`src/rtl/sisc_pkg.sv`:
```
// Shared SISC definitions: opcode values, instruction field positions and
// the fetch-stage state encoding.
package sisc_pkg;

   localparam logic [3:0] OP_NOOP   = 4'h0;
   localparam logic [3:0] OP_LOD    = 4'h1;
   localparam logic [3:0] OP_STR    = 4'h2;
   localparam logic [3:0] OP_SWP    = 4'h3;
   localparam logic [3:0] OP_BRA    = 4'h4;
   localparam logic [3:0] OP_BRR    = 4'h5;
   localparam logic [3:0] OP_BNE    = 4'h6;
   localparam logic [3:0] OP_BNR    = 4'h7;
   localparam logic [3:0] OP_ALU_OP = 4'h8;
   localparam logic [3:0] OP_HLT    = 4'hF;

   localparam int OPC_HI = 31;
   localparam int OPC_LO = 28;
   localparam int MM_HI  = 27;
   localparam int MM_LO  = 24;
   localparam int RD_HI  = 23;
   localparam int RD_LO  = 20;
   localparam int RS_HI  = 19;
   localparam int RS_LO  = 16;
   localparam int RT_HI  = 15;
   localparam int RT_LO  = 12;
   localparam int IMM_HI = 15;
   localparam int IMM_LO = 0;

   typedef enum logic [1:0] {
      IDLE = 2'd0,
      WAIT = 2'd1,
      HALT = 2'd2
   } fetch_state_e;

endpackage

```
`src/rtl/sisc_pc_next.sv`:
```
// Next-PC selection: increment, absolute branch target, or PC-relative
// target with a sign-extended 16-bit offset; all results wrap mod 2^ADDR_W.
module sisc_pc_next #(
   parameter int ADDR_W = 16
) (
   input  logic [ADDR_W-1:0] pc_i,
   input  logic [15:0]       br_imm_i,
   input  logic              br_sel_i,
   input  logic              branch_i,
   output logic [ADDR_W-1:0] pc_next_o
);

   logic [ADDR_W-1:0] imm_sx;
   logic [ADDR_W-1:0] imm_zx;

   assign imm_sx = ADDR_W'($signed(br_imm_i));
   assign imm_zx = ADDR_W'(br_imm_i);

   always_comb begin
      pc_next_o = pc_i + ADDR_W'(1);
      if (branch_i) begin
         pc_next_o = br_sel_i ? imm_zx : (pc_i + imm_sx);
      end
   end

endmodule

```
`src/rtl/sisc_fetch.sv`:
```
// SISC instruction fetch: owns PC and IR, runs the req/ack instruction read
// and applies controller branch redirects. Optional macro SISC_FETCH_TIMEOUT_EN
// adds an ack timeout that retires the fetch as a NOOP and sets fetch_err.
//
//   state | meaning
//   IDLE  | no read outstanding; fetch_start launches one, branches apply now
//   WAIT  | im_req high, im_addr held; branches are parked as pending
//   HALT  | HLT fetched; everything but rst ignored
module sisc_fetch
   import sisc_pkg::*;
#(
   parameter int                ADDR_W  = 16,
   parameter int                INSTR_W = 32,
   parameter logic [ADDR_W-1:0] RST_PC  = '0,
   parameter int                TIMEOUT = 255
) (
   input  logic               clk,
   input  logic               rst,
   input  logic               fetch_start,
   input  logic               pc_write,
   input  logic               pc_sel,
   input  logic               br_sel,
   input  logic [15:0]        br_imm,
   output logic               im_req,
   output logic [ADDR_W-1:0]  im_addr,
   input  logic               im_ack,
   input  logic [INSTR_W-1:0] im_rdata,
   output logic [INSTR_W-1:0] ir,
   output logic [3:0]         opcode,
   output logic [3:0]         mm,
   output logic [3:0]         rd,
   output logic [3:0]         rs,
   output logic [3:0]         rt,
   output logic [15:0]        imm,
   output logic [ADDR_W-1:0]  pc,
   output logic               ir_valid,
   output logic               fetch_busy,
   output logic               halted,
   output logic               fetch_err
);

   fetch_state_e      state_q, state_d;
   logic [ADDR_W-1:0] pc_q, im_addr_q, pend_tgt_q;
   logic [ADDR_W-1:0] pc_nxt, retire_pc;
   logic [INSTR_W-1:0] ir_q;
   logic              ir_valid_q, pend_q;
   logic              br_now, rdata_hlt, tmo;

   assign br_now    = pc_write & pc_sel;
   assign rdata_hlt = (im_rdata[OPC_HI:OPC_LO] == OP_HLT);

   // Relative targets use the PC as it stands when the strobe arrives.
   sisc_pc_next #(.ADDR_W(ADDR_W)) u_pc_next (
      .pc_i      (pc_q),
      .br_imm_i  (br_imm),
      .br_sel_i  (br_sel),
      .branch_i  (br_now),
      .pc_next_o (pc_nxt)
   );

   // A strobe in the retire cycle is the latest branch, so it beats the pending one.
   assign retire_pc = (br_now || !pend_q) ? pc_nxt : pend_tgt_q;

`ifdef SISC_FETCH_TIMEOUT_EN
   logic [7:0] wcnt_q;
   logic       fetch_err_q;

   assign tmo = (state_q == WAIT) && !im_ack && (wcnt_q == 8'd0);

   always_ff @(posedge clk) begin
      if (rst) begin
         wcnt_q      <= '0;
         fetch_err_q <= 1'b0;
      end else begin
         if ((state_q == IDLE) && fetch_start) begin
            wcnt_q <= 8'(TIMEOUT - 1);
         end else if ((state_q == WAIT) && (wcnt_q != 8'd0)) begin
            wcnt_q <= wcnt_q - 8'd1;
         end
         if (tmo) begin
            fetch_err_q <= 1'b1;
         end
      end
   end

   assign fetch_err = fetch_err_q;
`else
   logic unused_timeout;
   assign unused_timeout = ^8'(TIMEOUT);
   assign tmo            = 1'b0;
   assign fetch_err      = 1'b0;
`endif

   always_ff @(posedge clk) begin
      if (rst) begin
         state_q <= IDLE;
      end else begin
         state_q <= state_d;
      end
   end

   always_comb begin
      state_d = state_q;
      case (state_q)
         IDLE: if (fetch_start) state_d = WAIT;
         WAIT: begin
            if (im_ack) begin
               state_d = rdata_hlt ? HALT : IDLE;
            end else if (tmo) begin
               state_d = IDLE;
            end
         end
         HALT:    state_d = HALT;
         default: state_d = IDLE;
      endcase
   end

   always_comb begin
      im_req     = (state_q == WAIT);
      fetch_busy = (state_q == WAIT);
      halted     = (state_q == HALT);
   end

   always_ff @(posedge clk) begin
      if (rst) begin
         pc_q       <= RST_PC;
         im_addr_q  <= RST_PC;
         ir_q       <= '0;
         ir_valid_q <= 1'b0;
         pend_q     <= 1'b0;
         pend_tgt_q <= RST_PC;
      end else begin
         case (state_q)
            IDLE: begin
               if (br_now) begin
                  pc_q <= pc_nxt;
               end
               if (fetch_start) begin
                  im_addr_q  <= br_now ? pc_nxt : pc_q;
                  ir_valid_q <= 1'b0;
               end
            end
            WAIT: begin
               if (im_ack) begin
                  ir_q       <= im_rdata;
                  ir_valid_q <= 1'b1;
                  pc_q       <= retire_pc;
                  pend_q     <= 1'b0;
               end else if (tmo) begin
                  ir_q       <= '0;
                  ir_valid_q <= 1'b1;
                  pc_q       <= retire_pc;
                  pend_q     <= 1'b0;
               end else if (br_now) begin
                  pend_q     <= 1'b1;
                  pend_tgt_q <= pc_nxt;
               end
            end
            default: ;
         endcase
      end
   end

   assign pc       = pc_q;
   assign im_addr  = im_addr_q;
   assign ir       = ir_q;
   assign ir_valid = ir_valid_q;
   assign opcode   = ir_q[OPC_HI:OPC_LO];
   assign mm       = ir_q[MM_HI:MM_LO];
   assign rd       = ir_q[RD_HI:RD_LO];
   assign rs       = ir_q[RS_HI:RS_LO];
   assign rt       = ir_q[RT_HI:RT_LO];
   assign imm      = ir_q[IMM_HI:IMM_LO];

endmodule

```
`config.mk`:
```
export PLATFORM = asap7
export DESIGN_NAME = sisc_fetch
export DESIGN_NICKNAME = d
export VERILOG_FILES = /design/src/rtl/sisc_pkg.sv /design/src/rtl/sisc_pc_next.sv /design/src/rtl/sisc_fetch.sv
export SDC_FILE = /design/constraint.sdc
export NUM_CORES = 1
export LEC_CHECK = 0
export BUFFER_PORTS_ARGS = -buffer_cell BUFx2_ASAP7_75t_R
export CORE_ASPECT_RATIO = 0.6
export CORE_MARGIN = 1
export CORE_UTILIZATION = 40
export CORNER = TC
export CTS_BUF_LIST = BUFx16f_ASAP7_75t_R
export DETAILED_ROUTE_END_ITERATION = 6
export GPL_TIMING_DRIVEN = 0
export SLEW_MARGIN = 40
export SYNTH_ARGS = -nofsm -noshare
export SYNTH_HDL_FRONTEND = slang
export SYNTH_HIERARCHICAL = 1
export SYNTH_MINIMUM_KEEP_SIZE = 0
export SYNTH_SLANG_ARGS = --single-unit
```
`constraint.sdc`:
```
# times in ps, capacitances in fF
create_clock -name clk -period 460 [get_ports clk]
set_input_delay 69 -clock clk [delete_from_list [all_inputs] [get_ports clk]]
set_output_delay 69 -clock clk [all_outputs]
set_load 2 [all_outputs]
```
==> run summary <==
final hold vios -> 0
grt ovf -> 0
Worst Max-Slew Pin Slew -> 86.5 ps
clk buf depth -> 2
Rel. slew slack -> 73.0%
fin. max-slew vios -> 0
Post-Synthesis Cells -> 698
post-synthesis sequential area ratio -> 28.9%
synth top area cells -> DFFHQNx1 29%, OA211x2 13%, NAND2x1 9.7%
io pins -> 160
Seq pwr share -> 37.9%
Startpoint Class -> flop
Setup Crit Path Kind -> flop to flop
WP data arrival -> 483 ps
Worst Hold Class -> primary input to flop
NumNets Final -> 926
Clock Latency Late Sink -> 50 ps
number of placement rows -> 41
period utilization -> 97.3%
Root Buffer -> BUFx16f
Post-DRT Antenna Nets -> 0
Post-Syn Nets -> 754
Clock Power Share -> 37.8%
Pre-antenna DRT Iters -> 4
fin crit period -> 448 ps
status -> finished clean
post-detailed-route wirelength per cell -> 2.27 um
worst-path fanout max -> 7
Gate power share -> 24.3%
Worst Path Required -> 496 ps
MaxCap Viol Count -> 0
HPWL after DPL -> 1780 um
largest area contributor in the netlist -> DFFHQNx1
Yosys cell types -> 46
share of cells above drive strength 1 -> 54.5%
Sink Count -> 84
average cell area after synthesis -> 0.122 um^2
Post-synth top cells -> 94 x NAND2x1, 94 x OA211x2, 90 x INVx1, 84 x DFFHQNx1, 68 x BUFx2
Die Width -> 20.8 um
flop and latch count out of synthesis -> 84
LEAKAGE -> 0.103 uW
Cell Int Power -> 464 uW
pin count of the biggest net entering global routing -> 15
skew final -> 5.12 ps
final WL -> 2180 um
setup violators final -> 0
Area Overhead vs Synth -> 21.1%
PwrDens -> 6260 nW/um^2
CTS tree -> done
share of flip-flops with an asynchronous set or reset -> 0%
Peak Freq -> 2.23 GHz
Initial Utilization -> 40.9%
H-tree levels -> 3
final setup TNS -> 0 ps
ant diodes -> 0
multi-input logic area -> 49.1 um^2
die area -> 276 um^2
ys flop type -> DFFHQNx1
share of the synthesized area in the top cell type -> 28.9%
switching share of power -> 27.9%
vias in the first global route -> 6458
# DRC -> 0
Yosys warnings -> 33
Avg Vias per Cell -> 7.42
Vias -> 7099
cts hold-fix bufs -> 0
total CTS buffers -> 9
Storage cell area -> 24.5 um^2
IO Port Bufs -> 152
first-pass GRT wire length -> 3300 um
FILL cells -> 1108
Clock transition at path regs -> 15 ps
gpl congestion -> 0.573
CP Capture Type -> flop
global-route usage over all layers -> 9.34%
Die Y-Extent -> 13.3 um
worst vdd ir -> 3160 uV
Psw -> 179 uW
Synth Cell Area -> 84.9 um^2
final core occ -> 49.5%
Core Region -> 207 um^2
DR iter-0 viols -> 189
-- routing by layer --
| layer | global-route usage (%) | vias up | wire (um) |
|---|---|---|---|
| M2 | 24.6 | 3778 | 969 |
| M3 | 15.4 | 479 | 894 |
| M5 | 2.73 | 0 | 100 |
| M1 | - | 2701 | - |
| M6 | 0 | 0 | 0 |
| M4 | 3.36 | 141 | 214 |
| M7 | 0 | - | 0 |
-- state kept, by name, summed over array words and instances (netlist names) --
signal and count:
ir 32, pend_tgt_q 16, pend_q 1, ir_valid 1, im_addr 16, pc 16, state_q 2
-- layout make-up --
cell class | instances | share of cell area [%]
Buffer | 86 | 6.87
Clock buffer | 10 | 3.12
Clock inverter | 6 | 0.341
Inverter | 93 | 4.09
Multi-Input combinational cell | 434 | 47.8
Sequential cell | 84 | 23.8
Tap cell | 82 | 2.33
Tie cell | 1 | 0.0426
Timing Repair Buffer | 161 | 11.6
-- kinds of logic after synthesis --
logic type,after synthesis,share of synthesized area (%)
AOI/OAI and AO/OA,190,28.1
xor gates and xnor gates,38,7.20
adders and majority gates,11,1.79
buffers and inverters,179,13.2
DFF,84,28.9
other,1,0.0515
and+or+nand+nor,195,20.7
-- worst max-delay path, cell delays in order, from the launching register on --
cell and delay, ps:
DFFHQNx1 59, INVx3 17, AND2x2 27, FAx1 32, INVx1 22, MAJx2 33, OA211x2 39, BUFx6f 22
AO211x2 29, XNOR2x2 33, OA21x2 22, OA31x2 32, NAND2x1 10, OA211x2 39, AOI211x1 15
-- final timing paths --
kind / from / to / slack (ps) / cells past startpoint
max: pc[0] / im_addr[10] / 12 / 14
min: rst / im_addr[10] / 31 / 2
max reg2reg: pc[0] / im_addr[10] / 12 / 14
min reg2reg: im_addr[6] / im_addr[6] / 58 / 1
-- timing repair --
| item | 4_1_cts | 5_1_grt |
|---|---|---|
| setup endpoints to repair | 2 | 2 |
| pin swaps | 0 | 3 |
| gates resized for setup | 1 | 1 |
| setup buffers | 1 | 8 |
-- cell usage in the layout, fill, tap and decap left out, types with 3 or more instances in the layout --
master	synthesis	final
OR3x1	19	19
NOR2x1	5	5
AO221x2	10	10
DFFHQNx1	84	84
AO21x1	19	19
BUFx3	10	18
NAND2x1	94	94
BUFx16f	0	10
AND3x1	26	26
OA21x2	18	18
XOR2x2	22	22
INVx2	1	3
BUFx2	68	220
AOI21x1	5	5
AO221x1	8	8
AND2x2	26	26
AOI211x1	18	18
BUFx6f	5	6
INVx3	1	4
INVx1	90	91
OR2x2	5	5
OAI21x1	5	5
AND4x1	11	11
MAJx2	10	10
OA211x2	94	94
XNOR2x2	15	15
-- through the flow --
step	hold WS (ps)	total power [uW]	instance area [um^2]	std cells	setup WS [ps]
floorplan	56.1	360	84.9	698	11.9
global placement	58.3	401	98.3	932	-6.58
detailed placement	58.0	403	98.3	932	-9.23
CTS	31.6	644	102	949	3.43
global route	30.0	660	103	957	-0.203
finish	31.2	643	103	957	12.2
-- power groups by stage --
stage,sequential (uW),combinational [uW],clock [uW]
after floorplan,248,113,0
after global placement,249,153,0
after detailed placement,249,154,0
after CTS,244,154,246
after global routing,244,163,252
final,244,156,243
No activity file was read; power rests on OpenSTA's default activity.
